## config.mk

```make
export PLATFORM = ihp-sg13g2
export DESIGN_NAME = playfield_arbiter
export DESIGN_NICKNAME = d
export VERILOG_FILES = /design/src/rtl/playfield_arbiter.sv
export SDC_FILE = /design/constraint.sdc
export NUM_CORES = 1
export LEC_CHECK = 0
export BUFFER_PORTS_ARGS = -buffer_cell sg13g2_buf_4
export CORE_MARGIN = 35
export CORE_UTILIZATION = 25
export CTS_CLUSTER_SIZE = 5
export DETAILED_ROUTE_END_ITERATION = 16
export MAX_ROUTING_LAYER = Metal4
export PLACE_DENSITY_LB_ADDON = 0.25
export SLEW_MARGIN = 40
export SYNTH_ARGS = -nofsm -noshare
export SYNTH_HDL_FRONTEND = slang
export SYNTH_SLANG_ARGS = --single-unit
```

## constraint.sdc

```tcl
create_clock -name clk -period 1.6 [get_ports clk]
set_input_delay 0.08 -clock clk [delete_from_list [all_inputs] [get_ports clk]]
set_output_delay 0.08 -clock clk [all_outputs]
set_load 0.02 [all_outputs]
```

## src/rtl/playfield_arbiter.sv

```systemverilog
// playfield_arbiter: answers movement requests with commit/declined/steal, locks landed pieces and serves display reads.
// Build option: define PLAYFIELD_LINE_CLEAR_EN to detect and remove full rows after each lock.

module playfield_arbiter #(
    parameter int ROWS = 20,
    parameter int COLS = 10
) (
    input  logic       clk,
    input  logic       reset,
    input  logic       movement_request,
    input  logic       movement_intent,
    input  logic [4:0] P1blk_v,
    input  logic [4:0] P2blk_v,
    input  logic [4:0] P3blk_v,
    input  logic [4:0] P4blk_v,
    input  logic [4:0] P1blk_h,
    input  logic [4:0] P2blk_h,
    input  logic [4:0] P3blk_h,
    input  logic [4:0] P4blk_h,
    input  logic [2:0] volatile_blk_color,
    output logic       movement_commit,
    output logic       movement_declined,
    output logic       movement_steal,
    input  logic [4:0] rd_row,
    input  logic [4:0] rd_col,
    output logic [2:0] rd_color,
    output logic [7:0] lines_cleared,
    output logic       game_over,
    output logic       busy
);

    localparam int RW = (ROWS > 1) ? $clog2(ROWS) : 1;
    localparam int CW = (COLS > 1) ? $clog2(COLS) : 1;
    localparam logic [4:0] ROWS5 = 5'(ROWS);
    localparam logic [4:0] COLS5 = 5'(COLS);

    localparam logic [3:0] ST_IDLE        = 4'd0;
    localparam logic [3:0] ST_CHECK       = 4'd1;
    localparam logic [3:0] ST_RESP        = 4'd2;
    localparam logic [3:0] ST_WAIT_DROP   = 4'd3;
    localparam logic [3:0] ST_DECLINE     = 4'd4;
    localparam logic [3:0] ST_LOCK        = 4'd5;
    localparam logic [3:0] ST_STEAL       = 4'd6;
`ifdef PLAYFIELD_LINE_CLEAR_EN
    localparam logic [3:0] ST_CLEAR_SCAN  = 4'd7;
    localparam logic [3:0] ST_CLEAR_SHIFT = 4'd8;
`endif

    logic [3:0] state_q, state_d;
    logic [1:0] idx_q, idx_d;
    logic       hit_q, hit_d;
    logic       intent_q;
    logic [4:0] blk_v_q [4];
    logic [4:0] blk_h_q [4];
    logic       commit_q, commit_d;
    logic       declined_q, declined_d;
    logic       steal_q, steal_d;
    logic       game_over_q, game_over_d;
    logic [2:0] cells_q [ROWS][COLS];
    logic [2:0] rd_color_q;

    logic [4:0] cur_v, cur_h, lock_h;
    logic       cur_in_range, cur_hit, lock_we;

    // The block under idx is shared by CHECK (collision test) and LOCK (write one row above).
    assign cur_v        = blk_v_q[idx_q];
    assign cur_h        = blk_h_q[idx_q];
    assign cur_in_range = (cur_v < COLS5) && (cur_h < ROWS5);
    assign cur_hit      = !cur_in_range || (cells_q[cur_h[RW-1:0]][cur_v[CW-1:0]] != 3'd0);
    assign lock_h       = cur_h - 5'd1;
    assign lock_we      = (cur_h != 5'd0) && (lock_h < ROWS5) && (cur_v < COLS5);

`ifdef PLAYFIELD_LINE_CLEAR_EN
    logic [4:0] scan_row_q, scan_row_d;
    logic [7:0] lines_q, lines_d;
    logic       row_full;

    always_comb begin
        row_full = 1'b1;
        for (int c = 0; c < COLS; c++) begin
            if (cells_q[scan_row_q[RW-1:0]][c] == 3'd0) row_full = 1'b0;
        end
    end
`endif

    always_comb begin
        state_d     = state_q;
        idx_d       = idx_q;
        hit_d       = hit_q;
        commit_d    = 1'b0;
        declined_d  = declined_q;
        steal_d     = steal_q;
        game_over_d = game_over_q;
`ifdef PLAYFIELD_LINE_CLEAR_EN
        scan_row_d  = scan_row_q;
        lines_d     = lines_q;
`endif
        case (state_q)
            ST_IDLE: begin
                if (movement_request) begin
                    if (game_over_q) begin
                        declined_d = 1'b1;
                        state_d    = ST_DECLINE;
                    end else begin
                        idx_d   = 2'd0;
                        hit_d   = 1'b0;
                        state_d = ST_CHECK;
                    end
                end
            end
            ST_CHECK: begin
                hit_d = hit_q | cur_hit;
                idx_d = idx_q + 2'd1;
                if (idx_q == 2'd3) state_d = ST_RESP;
            end
            ST_RESP: begin
                if (!hit_q) begin
                    commit_d = 1'b1;
                    state_d  = ST_WAIT_DROP;
                end else if (intent_q) begin
                    declined_d = 1'b1;
                    state_d    = ST_DECLINE;
                end else begin
                    idx_d   = 2'd0;
                    state_d = ST_LOCK;
                end
            end
            ST_WAIT_DROP: begin
                if (!movement_request) state_d = ST_IDLE;
            end
            ST_DECLINE: begin
                if (!movement_request) begin
                    declined_d = 1'b0;
                    state_d    = ST_IDLE;
                end
            end
            ST_LOCK: begin
                if ((cur_h == 5'd0) || (lock_we && lock_h == 5'd0)) game_over_d = 1'b1;
                idx_d = idx_q + 2'd1;
                if (idx_q == 2'd3) begin
`ifdef PLAYFIELD_LINE_CLEAR_EN
                    scan_row_d = ROWS5 - 5'd1;
                    state_d    = ST_CLEAR_SCAN;
`else
                    steal_d = 1'b1;
                    state_d = ST_STEAL;
`endif
                end
            end
`ifdef PLAYFIELD_LINE_CLEAR_EN
            ST_CLEAR_SCAN: begin
                if (row_full) begin
                    state_d = ST_CLEAR_SHIFT;
                end else if (scan_row_q == 5'd0) begin
                    steal_d = 1'b1;
                    state_d = ST_STEAL;
                end else begin
                    scan_row_d = scan_row_q - 5'd1;
                end
            end
            ST_CLEAR_SHIFT: begin
                // Row index is kept so a row that shifts into place full is caught on rescan.
                if (lines_q != 8'hFF) lines_d = lines_q + 8'd1;
                state_d = ST_CLEAR_SCAN;
            end
`endif
            ST_STEAL: begin
                if (!movement_request) begin
                    steal_d = 1'b0;
                    state_d = ST_IDLE;
                end
            end
            default: state_d = ST_IDLE;
        endcase
    end

    always_ff @(posedge clk or negedge reset) begin
        if (!reset) begin
            state_q     <= ST_IDLE;
            idx_q       <= 2'd0;
            hit_q       <= 1'b0;
            commit_q    <= 1'b0;
            declined_q  <= 1'b0;
            steal_q     <= 1'b0;
            game_over_q <= 1'b0;
`ifdef PLAYFIELD_LINE_CLEAR_EN
            scan_row_q  <= 5'd0;
            lines_q     <= 8'd0;
`endif
        end else begin
            state_q     <= state_d;
            idx_q       <= idx_d;
            hit_q       <= hit_d;
            commit_q    <= commit_d;
            declined_q  <= declined_d;
            steal_q     <= steal_d;
            game_over_q <= game_over_d;
`ifdef PLAYFIELD_LINE_CLEAR_EN
            scan_row_q  <= scan_row_d;
            lines_q     <= lines_d;
`endif
        end
    end

    always_ff @(posedge clk or negedge reset) begin
        if (!reset) begin
            intent_q <= 1'b0;
            for (int i = 0; i < 4; i++) begin
                blk_v_q[i] <= 5'd0;
                blk_h_q[i] <= 5'd0;
            end
        end else if (state_q == ST_IDLE && movement_request) begin
            intent_q   <= movement_intent;
            blk_v_q[0] <= P1blk_v;
            blk_v_q[1] <= P2blk_v;
            blk_v_q[2] <= P3blk_v;
            blk_v_q[3] <= P4blk_v;
            blk_h_q[0] <= P1blk_h;
            blk_h_q[1] <= P2blk_h;
            blk_h_q[2] <= P3blk_h;
            blk_h_q[3] <= P4blk_h;
        end
    end

    always_ff @(posedge clk or negedge reset) begin
        if (!reset) begin
            for (int r = 0; r < ROWS; r++) begin
                for (int c = 0; c < COLS; c++) cells_q[r][c] <= 3'd0;
            end
        end else begin
            if (state_q == ST_LOCK && lock_we) begin
                cells_q[lock_h[RW-1:0]][cur_v[CW-1:0]] <= volatile_blk_color;
            end
`ifdef PLAYFIELD_LINE_CLEAR_EN
            if (state_q == ST_CLEAR_SHIFT) begin
                for (int r = 1; r < ROWS; r++) begin
                    if (5'(r) <= scan_row_q) begin
                        for (int c = 0; c < COLS; c++) cells_q[r][c] <= cells_q[r-1][c];
                    end
                end
                for (int c = 0; c < COLS; c++) cells_q[0][c] <= 3'd0;
            end
`endif
        end
    end

    always_ff @(posedge clk or negedge reset) begin
        if (!reset) begin
            rd_color_q <= 3'd0;
        end else if (rd_row < ROWS5 && rd_col < COLS5) begin
            rd_color_q <= cells_q[rd_row[RW-1:0]][rd_col[CW-1:0]];
        end else begin
            rd_color_q <= 3'd0;
        end
    end

    assign movement_commit   = commit_q;
    assign movement_declined = declined_q;
    assign movement_steal    = steal_q;
    assign rd_color          = rd_color_q;
    assign game_over         = game_over_q;
    assign busy              = (state_q != ST_IDLE);
`ifdef PLAYFIELD_LINE_CLEAR_EN
    assign lines_cleared     = lines_q;
`else
    assign lines_cleared     = 8'd0;
`endif

endmodule

```

# == Yosys cells after proc, flatten, opt, wreduce, memory -nomap -nowiden ==
# Index checks and enable logic that the tools add are counted.
# word_totals
ff_bits,655
inputBits,57
# op_classes
n_addsub,2
magnitude_cmp,13
n_eq_ne,18
mux,50
bitwise_logic,7
reduce_logical,30
# op_table
cell,count
$bwmux 600,1
$bmux 30 s5,2
$demux 30 s5,1
$mux 30,5
$bmux 3 s4,2
$mux 3,8
$ne 2x2->1 const B,11
$bmux 5 s2,2
$mux 5,4
$pmux 4 s5,1
$ge 6x6->1 const B,3
$not 5->6,3
$mux 4,4
$lt 5x5->1 const B,3
$demux 3 s4,1
$eq 4x3->1 const B,3
$mux 1,11
$ge 5x5->1 const B,2
$logic_not 5->1,2
$lt 5x4->1 const B,2
$not 4->5,2
$logic_and 1x1->1,9
$reduce_bool 3->1,3
$eq 4x2->1 const B,2
other kinds (26),33

# == Logic depth before layout (Yosys ltp) ==
# Gate-level depths: netlist (run 1).
# logic_depth
word_depth,15
ltp_mapped,13
depth_no_buf,8

# == Worst setup path after synthesis (run 1) ==
# OpenSTA, ideal clock, no wires.
# synth_timing
path_kind,register to register
from,register idx_q[0]
to,register cells_q[147] (netlist bit)
setup_time_ns,0.122
arrival_time_ns,1.604
slack_ns,-0.126
stages_incl_launch_ff,13
period_less_slack_ns,1.726
cell_sequence,dfrbpq_1 -> buf_8 -> buf_16 -> mux4_1 -> o21ai_1 -> nor2b_2 -> nand4_1 -> buf_4 -> nor2_2 -> nand2_2 -> buf_8 -> nor2_2 -> mux2_1
# synth_via
elab_chain_cells,12
word_cells_on_any_way,27
cone_classes,add/sub: 1; order compare: 6; mux: 11; bitwise: 3; reduce/logical: 6
# synth_lines
item,line,text
from (decl),50,"logic [1:0] idx_q, idx_d;"
from (signal assigned),192,idx_q <= idx_d;
$not 2->3 (not written as such) *,"66, 67",
branches (longest 11 deep; another with $ge 6x6->1),-,
"to (signal, indexed assignment)",232,cells_q[lock_h[RW-1:0]][cur_v[CW-1:0]] <= volatile_blk_color;
to (decl),59,logic [2:0] cells_q [ROWS][COLS];
# Every way passes the cells marked *. The select of a mux whose other input is x is not followed.
# A chain may end at the register's enable or synchronous reset.

# == Final worst setup path (run 1) ==
# layout_timing
from,register idx_q[0]
to,register cells_q[155] (netlist bit)
# Same word-level chain as after synthesis.

==> reports/metrics.csv, run 1 <==
stage;metric;value;unit
outcome;status;complete, but fails checks;
outcome;violations;max-fanout violations, negative setup slack;
clock_network;clock_sinks;654;
global_routing;grt_overflow;0;
place;place_congestion;0.5808;
clock_network;clock_latency;0.41;ns
worst_setup_path;r2r_setup_slack;-0.47;ns
worst_setup_path;crit_path_end;cells_q[155];
worst_setup_path;reg2reg_from;idx_q[0];
worst_setup_path;ff2ff_path_depth;12;
floorplan;die_width;569.5;um
place;portBuffers;64;
worst_setup_path;worst_ep_arrival_time;2.36;ns
timing;post-route-period-util;129.6;%
clock_network;cts-root-buf;buf_16;
synth;synth_area_leader_cell;dfrbpq_1;
drt;drc;0;
global_routing;grt_pass1_wl;221.1;mm
clock_network;numCtsBuffers;180;
floorplan;io_pins;73;
floorplan;initial_utilization;25.23;%
synth;synth_top_area_share;51.37;%
timing;fanout_violations;1;
global_routing;track_usage;8.295;%
worst_setup_path;path_max_fanout;8;
job;drv_cap;0;
synth;synth_seq_cells;654;
synth;netlist-cell-type-count;35;
cells_and_area;mostFrequentLayoutCell;mux2_1;
drt;drt_iter0_drc;1030;
floorplan;die_area;0.3243;mm2
worst_setup_path;worstPathRequired;1.89;ns
hold_path;hp-class;input pin to flip-flop;
cells_and_area;post_route_cells_drive_above_1_share;23.52;%
timing;min_period;2.074;ns
synth;yosysSeqAreaShare;51.37;%
cells_and_area;final_cell_mix;700 x mux2_1, 652 x dfrbpq_1, 362 x buf_1;
place;hpwl;119.3;mm
pwr;vdd_drop_max;15.89;mV
synth;ys.warnings.count;1;
timing;max_freq;0.4822;GHz
drt;routed_wl;153.8;mm
pwr;p_leak;11.20;uW
place;placed_cells;3006;
global_routing;antenna_found_initial;1;
cells_and_area;antennaDiodeCount;0;
worst_setup_path;worst_setup_path_end_kind;flip-flop;
timing;holdWs;0.1310;ns
timing;timing.slew.headroom;85.06;%
worst_setup_path;path_class;flip-flop to flip-flop;
drt;vias_per_cell;7.040;
clock_network;cts_tree;done;
timing;rsz0062_at_grt;true;
floorplan;core_area;0.2472;mm2
drt;ant_nets;0;
global_routing;grt_pass1_vias;25800;
pwr;power_density;751.2;mW/mm2
cells_and_area;final_nets;3321;
synth;synth_area_leaders;dfrbpq_1 51%, mux2_1 20%, mux4_1 13%;
clock_network;clockBufferDepth;4;
cells_and_area;areaGrowthSynthToFinish;26.08;%
timing;setup-violations-final;601;
worst_setup_path;startpoint;idx_q[0];
timing;tightest_slew;0.3747;ns
clock_network;cts-htree-levels;5;
drt;drt_first_pass_iters;4;
timing;clock_skew;0.01725;ns
floorplan;fp.dieH;569.5;um
drt;drt-wirelength-per-cell;47.10;um
timing;hold_violations;0;
synth;synth_area_per_cell;24.64;um2
floorplan;nWellTaps;0;
floorplan;rows;131;
timing;slew_violations;0;
drt;vias;22990;
global_routing;grt_max_degree;17;
synth;synthCells;2531;
synth;syn-cell-area;0.06237;mm2
worst_setup_path;startpoint_type;flip-flop;
worst_setup_path;r2r_end;cells_q[155];
clock_network;clk_pin_slew_worst_paths;0.02;ns
cells_and_area;final_cells;3266;
timing;layout_setup_ws;-0.4739;ns
## timing repair
action,in CTS,in global routing
hold endpoints to repair,70,0
setup buffers,25,10
pin swaps,41,29
resized for setup,74,38
endpoints found under the setup margin,602,603
hold buffers,50,0
## flip-flops by register name, summed over array words and instances, names as in the netlist
| signal | cells |
|---|---|
| rd_color | 3 |
| movement_declined | 1 |
| state_q | 3 |
| blk_h_q | 20 |
| hit_q | 1 |
| movement_steal | 1 |
| game_over | 1 |
| movement_commit | 1 |
| idx_q | 2 |
| cells_q | 600 |
| blk_v_q | 20 |
| intent_q | 1 |
## through the flow
step           area [um2]  setup TNS (ns)  setup slack, ns  utilization [%]  power [uW]
5_1_grt             78640         -337.37          -0.6483            31.81       60730
3_5_place_dp        68350         -308.93          -0.6988            27.65       35750
6_report            78640         -248.24          -0.4739            31.81       59070
4_1_cts             78350         -279.06          -0.5540            31.70       59140
3_3_place_gp        68340         -310.80          -0.6902            27.65       35800
2_1_floorplan       62560          -39.76         -0.09253                -       30690
## per-layer routing
metal	wire [um]	up-vias	GRT usage (%)	share of wire (%)
Metal5	0	-	-	0
Metal4	1890	0	0.03125	1.2
Metal3	72530	235	10.37	47
Metal2	79410	11140	14.01	52
Metal1	-	11620	-	-
## synth_stat cells (all sizes together)
library cell and count:
mux2 701, dfrbpq 654, nor2 231, buf 223
mux4 220, nor3 205, nand2 66, a21oi 42
o21ai 37, nand2b 28, nand3 23, inv 15
nor2b 15, nand4 12, and2 10, a22oi 9
a21o 7, nor4 7, or2 7, a221oi 5
nand3b 5, or3 4, and4 2, and3 1
tielo 1, xnor2 1
## power breakdown
group          internal [uW]  switching, uW
logic                   6700           5620
clock network          16600           6450
registers              23300            358
## area by class of cell
cell class                 count  area (um2)
fill                       15390      168600
sequential                   654       32040
multi-input combinational   1638       28060
timing repair buffer         767       10090
clock buffer                 183        8301
inverter                      15       85.28
tie                            8       58.06
clock inverter                 1       5.443
## worst min path at each step
stage	start	end	slack (ns)	depth (start not counted)
4_1_cts	rd_col[0]	rd_color[1]	0.02	5
5_1_grt	rd_col[0]	rd_color[1]	0.05	5
3_5_place_dp	P4blk_h[4]	blk_h_q[4]	0.28	2
6_report	rd_col[0]	rd_color[1]	0.13	5
3_3_place_gp	P4blk_h[4]	blk_h_q[4]	0.28	2
2_1_floorplan	reset	blk_h_q[0]	0.18	0
## cell families (layout without fill, tap and decap cells)
group | Yosys count | count (layout) | synth area share, %
buf+inv | 238 | 966 | 3.724
simple gates | 616 | 616 | 9.478
other cells | 1 | 8 | 0.01164
xor+xnor | 1 | 1 | 0.02327
flops | 654 | 654 | 51.37
compound gates | 100 | 100 | 1.565
mux | 921 | 921 | 33.83
## worst max-delay path: stages (launching register included)
cell and delay [ns]:
dfrbpq_2 0.23, buf_16 0.11, mux4_1 0.25, o21ai_1 0.11, nor2b_2 0.18, nand4_1 0.18
buf_4 0.14, buf_8 0.08, nand3b_1 0.14, buf_8 0.14, buf_16 0.09, nor2_2 0.11
mux2_1 0.19
Note: power is estimated with default switching activity, not from simulation.
==> inputs of run 2 (changes only) <==
--- a/config.mk
+++ b/config.mk
@@ -5,13 +5,16 @@
 export SDC_FILE = /design/constraint.sdc
 export NUM_CORES = 1
 export LEC_CHECK = 0
+export ABC_AREA = 1
 export BUFFER_PORTS_ARGS = -buffer_cell sg13g2_buf_4
+export CAP_MARGIN = 15
 export CORE_MARGIN = 35
 export CORE_UTILIZATION = 25
 export CTS_CLUSTER_SIZE = 5
 export DETAILED_ROUTE_END_ITERATION = 16
 export MAX_ROUTING_LAYER = Metal4
 export PLACE_DENSITY_LB_ADDON = 0.25
+export SKIP_CTS_REPAIR_TIMING = 1
 export SLEW_MARGIN = 40
 export SYNTH_ARGS = -nofsm -noshare
 export SYNTH_HDL_FRONTEND = slang
==> run 2 against run 1 <==
Against the previous run: the flow still finishes with violations (max-fanout violations, negative setup slack); critical path depth up 7; critical endpoint is now hit_q; sequential share of layout area is 2.0 points lower; highest routed layer unchanged; cell count increased by 64%; via count is 49% higher.
==> reports/metrics.csv, run 2 <==
stage;metric;value;unit
drt;drt-wirelength-per-cell;34.99;um
synth;ys.warnings.count;1;
worst_setup_path;worstPathRequired;1.90;ns
hold_path;hp-class;input pin to asynchronous set/reset pin;
worst_setup_path;path_cells;buf_8 > o21ai_1 > a21oi_1 > nand2b_1 > buf_8 > inv_8 > buf_2 > buf_8 > buf_4 > o21ai_1 > nand3b_1 > nand3_1 > nand2_1 > nand2_1 > nand3_1 > a21oi_1 > nand2_1 > nor2b_2 > nor2b_1;
worst_setup_path;ff2ff_path_depth;19;
timing;clock_skew;0.01244;ns
global_routing;grt_pass1_vias;34320;
cells_and_area;final_cell_area;0.08266;mm2
floorplan;core_area;0.2556;mm2
cells_and_area;top_register;cells_q;
worst_setup_path;worst_setup_path_end_kind;flip-flop;
pwr;vdd_drop_max;22.86;mV
outcome;violations;max-fanout violations, negative setup slack;
clock_network;clock_sinks;654;
clock_network;clock_latency;0.42;ns
synth;synth_ff_type;dfrbpq_1;
floorplan;die_area;0.3350;mm2
timing;tightest_slew;0.3980;ns
clock_network;cts-htree-levels;5;
cells_and_area;mostFrequentLayoutCell;o21ai_1;
drt;vias_per_cell;6.415;
place;placed_cell_area;0.07254;mm2
worst_setup_path;crit_path_max_incr_delay;0.22;ns
synth;syn-cell-area;0.06472;mm2
drt;ant_nets;0;
timing;timing.slew.headroom;84.13;%
floorplan;fp.dieH;578.8;um
synth;synthCells;4401;
synth;synth_area_leaders;dfrbpq_1 50%, o21ai_1 13%, nand2_1 8.2%;
outcome;status;complete, but fails checks;
drt;metal2_length;92.44;mm
timing;setup_tns;-240.45;ns
global_routing;antenna_found_initial;0;
cells_and_area;largest_reg_flops;600;
global_routing;grt_pass1_wl;267.7;mm
synth;synth_seq_cells;654;
global_routing;grt_max_degree;17;
worst_setup_path;path_class;flip-flop to flip-flop;
timing;fanout_violations;1;
pwr;p_leak;11.46;uW
worst_setup_path;slowest_stage;nand3b_1;
drt;wl_metal4;5.456;mm
cells_and_area;final_nets;5406;
drt;drt_iter0_drc;1846;
timing;layout_setup_ws;-0.5127;ns
cells_and_area;final_cells;5354;
clock_network;clockBufferDepth;4;
cells_and_area;areaGrowthSynthToFinish;27.73;%
synth;synth_area_per_cell;14.70;um2
cells_and_area;final_cell_mix;950 x o21ai_1, 719 x nand2_1, 652 x dfrbpq_1;
pwr;finalPower;66880;uW
synth;synth.most_common_cell;o21ai_1;
floorplan;initial_utilization;25.32;%
global_routing;track_usage;9.607;%
clock_network;numCtsBuffers;180;
cells_and_area;post_route_cells_drive_above_1_share;17.44;%
floorplan;io_pins;73;
synth;synth_common_cells;950 x o21ai_1, 735 x nand2_1, 654 x dfrbpq_1;
synth;netlist-cell-type-count;35;
timing;hold_violations;0;
timing;slew_violations;0;
drt;dr_wl_metal3;89.42;mm
cells_and_area;nFillCells;16780;
job;drv_cap;0;
drt;drc;0;
drt;vias;34350;
cells_and_area;antennaDiodeCount;0;
timing;min_period;2.113;ns
pwr;power_density;809.0;mW/mm2
floorplan;die_width;578.8;um
synth;synth_area_leader_cell;dfrbpq_1;
place;place_congestion;0.6037;
global_routing;grt_overflow;0;
place;hpwl;146.3;mm
timing;post-route-period-util;132.0;%
timing;setup-violations-final;604;
synth;yosysSeqAreaShare;49.51;%
clock_network;clk_pin_slew_worst_paths;0.02;ns
drt;drt_first_pass_iters;5;
worst_setup_path;startpoint_type;flip-flop;
place;portBuffers;64;
floorplan;rows;133;
place;placed_cells;5098;
worst_setup_path;worst_ep_arrival_time;2.41;ns
clock_network;cts-root-buf;buf_16;
timing;rsz0062_at_grt;true;
synth;synth_top_area_share;49.51;%
clock_network;cts_tree;done;
place;place_ws;-0.9512;ns
cells_and_area;reg_top3;cells_q (600), blk_h_q (20), blk_v_q (20);
worst_setup_path;path_max_fanout;8;
floorplan;nWellTaps;0;
drt;routed_wl;187.3;mm
timing;max_freq;0.4733;GHz
==> run 2: cell types whose count changed after synthesis, sizes merged, moves of 68 or more <==
cell / before / now
mux2: 701 / 34
buf: 223 / 313
nor3: 205 / 137
mux4: 220 / 0
o21ai: 37 / 950
nand2: 66 / 942
a21oi: 42 / 405
nand3: 23 / 260
inv: 15 / 324
==> run 2: worst paths after layout <==
kind	to	startpoint	slack (ns)
min reg2reg	cells_q[31]	cells_q[31]	0.28
min in group clk	rd_color[1]	rd_col[0]	0.09
max reg2reg	hit_q	idx_q[0]	-0.51
max in group asynchronous	cells_q[399]	reset	0.99
min	state_q[2]	reset	0.05
max	hit_q	idx_q[0]	-0.51
==> run 2: layout make-up <==
| class | count | area, um2 | area share (%) |
|---|---|---|---|
| flip-flops and latches | 654 | 32040 | 38.76 |
| inverters | 324 | 1804 | 2.182 |
| clock inverters | 1 | 5.443 | 0.006585 |
| clock buffers | 186 | 8323 | 10.07 |
| repair buffers | 1072 | 12690 | 15.35 |
| multi-input cells | 3109 | 27740 | 33.56 |
| tie cells | 8 | 58.06 | 0.07024 |
==> run 2: critical path: cells and delay by family, from the launching register on <==
family | cells | cell delay (ns)
AND/OR/NAND/NOR | 9 | 0.85
flip-flops | 1 | 0.19
buffers and inverters | 6 | 0.62
AO/OA/AOI/OAI | 4 | 0.33
==> run 2: where the power goes <==
group	internal (uW)	switching (uW)
Clock	16600	6610
Sequential	24100	1390
Combinational	7390	10800
==> run 2: layer usage <==
| layer | vias up | track usage, % | share of wire (%) |
|---|---|---|---|
| Metal2 | 16360 | 15.88 | 49 |
| Metal1 | 17200 | - | - |
| Metal4 | 0 | 0.1326 | 2.9 |
| Metal5 | - | - | 0 |
| Metal3 | 783 | 12.21 | 48 |
==> run 2: stage by stage <==
stage	hold slack (ns)	util, %
6_report	0.04784	32.35
3_5_place_dp	0.2696	28.39
2_1_floorplan	0.1770	-
4_1_cts	-0.2424	31.65
5_1_grt	0.001177	32.35
3_3_place_gp	0.2680	28.38
==> run 2: cells by family (layout without fill, tap and decap cells) <==
group | count (synthesis) | count (layout) | synth area share [%]
other cells | 1 | 8 | 0.01121
flops | 654 | 654 | 49.51
mux | 34 | 34 | 0.9532
buf+inv | 637 | 1583 | 8.007
simple gates | 1692 | 1692 | 22.01
compound gates | 1383 | 1383 | 19.52
==> inputs of run 3 (changes only) <==
--- a/config.mk
+++ b/config.mk
@@ -12,6 +12,7 @@
 export CORE_UTILIZATION = 25
 export CTS_CLUSTER_SIZE = 5
 export DETAILED_ROUTE_END_ITERATION = 16
+export HOLD_SLACK_MARGIN = 0.06
 export MAX_ROUTING_LAYER = Metal4
 export PLACE_DENSITY_LB_ADDON = 0.25
 export SKIP_CTS_REPAIR_TIMING = 1
==> run 3 against run 2 <==
Against the previous run: the run still ends with max-fanout violations, negative setup slack unresolved; total power barely moved; non-clock buffer count increased by 2; sequential cell count unchanged; sequential share of layout area about the same; core utilization barely moved; register-to-register slack lost 0.02 ns; first-iteration DRC count down 2.0%; highest routed layer unchanged.
==> reports/metrics.csv, run 3 (synthesis results as in run 2) <==
stage;metric;value;unit
worst_setup_path;path_cells;buf_8 > o21ai_1 > a21oi_1 > nand2b_1 > buf_8 > inv_8 > buf_2 > buf_8 > buf_4 > o21ai_1 > nand3b_1 > nand3_1 > nand2_1 > nand2_1 > nand3_1 > a21oi_1 > nand2_1 > nor2b_2 > nor2b_1;
timing;timing.slew.headroom;84.37;%
timing;fanout_violations;1;
floorplan;initial_utilization;25.32;%
cells_and_area;top_register;cells_q;
worst_setup_path;worst_setup_path_end_kind;flip-flop;
global_routing;grt_overflow;0;
drt;drc;0;
floorplan;core_area;0.2556;mm2
drt;routed_wl;187.3;mm
worst_setup_path;path_class;flip-flop to flip-flop;
global_routing;grt_pass1_vias;34320;
cells_and_area;multi_input_area;0.02774;mm2
floorplan;die_width;578.8;um
timing;post-route-period-util;133.1;%
cells_and_area;ff_latch_area;0.03204;mm2
drt;metal2_length;91.96;mm
pwr;p_leak;11.46;uW
worst_setup_path;startpoint_type;flip-flop;
floorplan;fp.dieH;578.8;um
timing;tightest_slew;0.3918;ns
timing;clock_skew;0.01198;ns
floorplan;rows;133;
timing;max_freq;0.4694;GHz
clock_network;clock_sinks;654;
worst_setup_path;crit_path_max_incr_delay;0.22;ns
drt;dr_wl_metal3;89.35;mm
worst_setup_path;r2r_setup_slack;-0.53;ns
drt;drt_first_pass_iters;5;
cells_and_area;antennaDiodeCount;0;
cells_and_area;nFillCells;16780;
worst_setup_path;slowest_stage;nand3b_1;
timing;holdWs;0.1572;ns
global_routing;antenna_found_initial;0;
drt;wl_metal4;5.954;mm
worst_setup_path;path_max_fanout;8;
cells_and_area;largest_reg_flops;600;
clock_network;cts_tree;done;
job;drv_cap;0;
timing;slew_violations;0;
cells_and_area;mostFrequentLayoutCell;o21ai_1;
floorplan;nWellTaps;0;
cells_and_area;final_cell_mix;950 x o21ai_1, 719 x nand2_1, 652 x dfrbpq_1;
pwr;finalPower;66870;uW
drt;vias;34450;
timing;layout_setup_ws;-0.5302;ns
clock_network;cts-root-buf;buf_16;
timing;setup-violations-final;604;
hold_path;hp-class;input pin to flip-flop;
pwr;power_density;808.6;mW/mm2
timing;hold_violations;0;
global_routing;track_usage;9.607;%
pwr;vdd_drop_max;22.68;mV
cells_and_area;post_route_cells_drive_above_1_share;17.44;%
drt;drt-wirelength-per-cell;34.96;um
worst_setup_path;worst_ep_arrival_time;2.43;ns
timing;rsz0062_at_grt;true;
global_routing;grt_max_degree;17;
drt;vias_per_cell;6.431;
floorplan;io_pins;73;
place;hpwl;146.3;mm
drt;ant_nets;0;
clock_network;cts-htree-levels;5;
clock_network;clockBufferDepth;4;
cells_and_area;utilization;32.36;%
global_routing;grt_pass1_wl;267.7;mm
clock_network;clock_latency;0.42;ns
place;portBuffers;64;
floorplan;die_area;0.3350;mm2
drt;drt_iter0_drc;1810;
place;place_congestion;0.6037;
cells_and_area;reg_top3;cells_q (600), blk_h_q (20), blk_v_q (20);
outcome;violations;max-fanout violations, negative setup slack;
timing;min_period;2.130;ns
clock_network;clk_pin_slew_worst_paths;0.02;ns
cells_and_area;final_nets;5408;
worst_setup_path;worstPathRequired;1.90;ns
outcome;status;complete, but fails checks;
cells_and_area;areaGrowthSynthToFinish;27.78;%
clock_network;numCtsBuffers;180;
==> run 3: cell types whose count changed in the layout (fill, tap and decap cells not counted) <==
| cell | delta |
|---|---|
| dlygate4sd3_1 | +2 |
==> run 3: worst paths after layout <==
kind,start,end,cells after the start
worst max-delay path,idx_q[0],hit_q,19
worst max register to register,idx_q[0],hit_q,19
max in group asynchronous,reset,cells_q[399],5
worst min register to register,cells_q[31],cells_q[31],2
min in group asynchronous,reset,state_q[2],3
worst min-delay path,volatile_blk_color[0],cells_q[192],4
==> run 3: where the power goes <==
part           switching [uW]  internal [uW]
combinational           10700           7390
sequential               1390          24100
clock                    6620          16600
==> run 3: stage by stage <==
step | TNS, ns | instance area (um2) | cells | setup WS, ns
floorplan | -177.87 | 64850 | 4408 | -0.3115
global placement | -288.64 | 72530 | 5096 | -0.9574
detailed placement | -293.50 | 72540 | 5098 | -0.9512
CTS | -299.94 | 80870 | 5285 | -0.9522
global route | -332.78 | 82690 | 5356 | -0.6176
finish | -242.23 | 82690 | 5356 | -0.5302
==> run 3: worst max-delay path, delay by kind of cell, from the launching register on <==
family,cells,cell delay (ns)
AO/OA/AOI/OAI,4,0.32
flip-flops,1,0.19
AND/OR/NAND/NOR,9,0.86
buffers and inverters,6,0.64
==> run 3: layer usage <==
layer / track usage, % / part of all wire, % / up-vias
Metal2: 15.88 / 49 / 16420
Metal5: - / 0 / -
Metal1: - / - / 17210
Metal3: 12.21 / 48 / 823
Metal4: 0.1326 / 3.2 / 0
==> run 3: layout make-up <==
| type | instances | share of cell area (%) |
|---|---|---|
| clock inverter | 1 | 0.006582 |
| inverter | 324 | 2.181 |
| clock buffer | 186 | 10.06 |
| multi-input combinational | 3109 | 33.55 |
| tie | 8 | 0.07021 |
| timing repair buffer | 1074 | 15.38 |
| sequential | 654 | 38.75 |
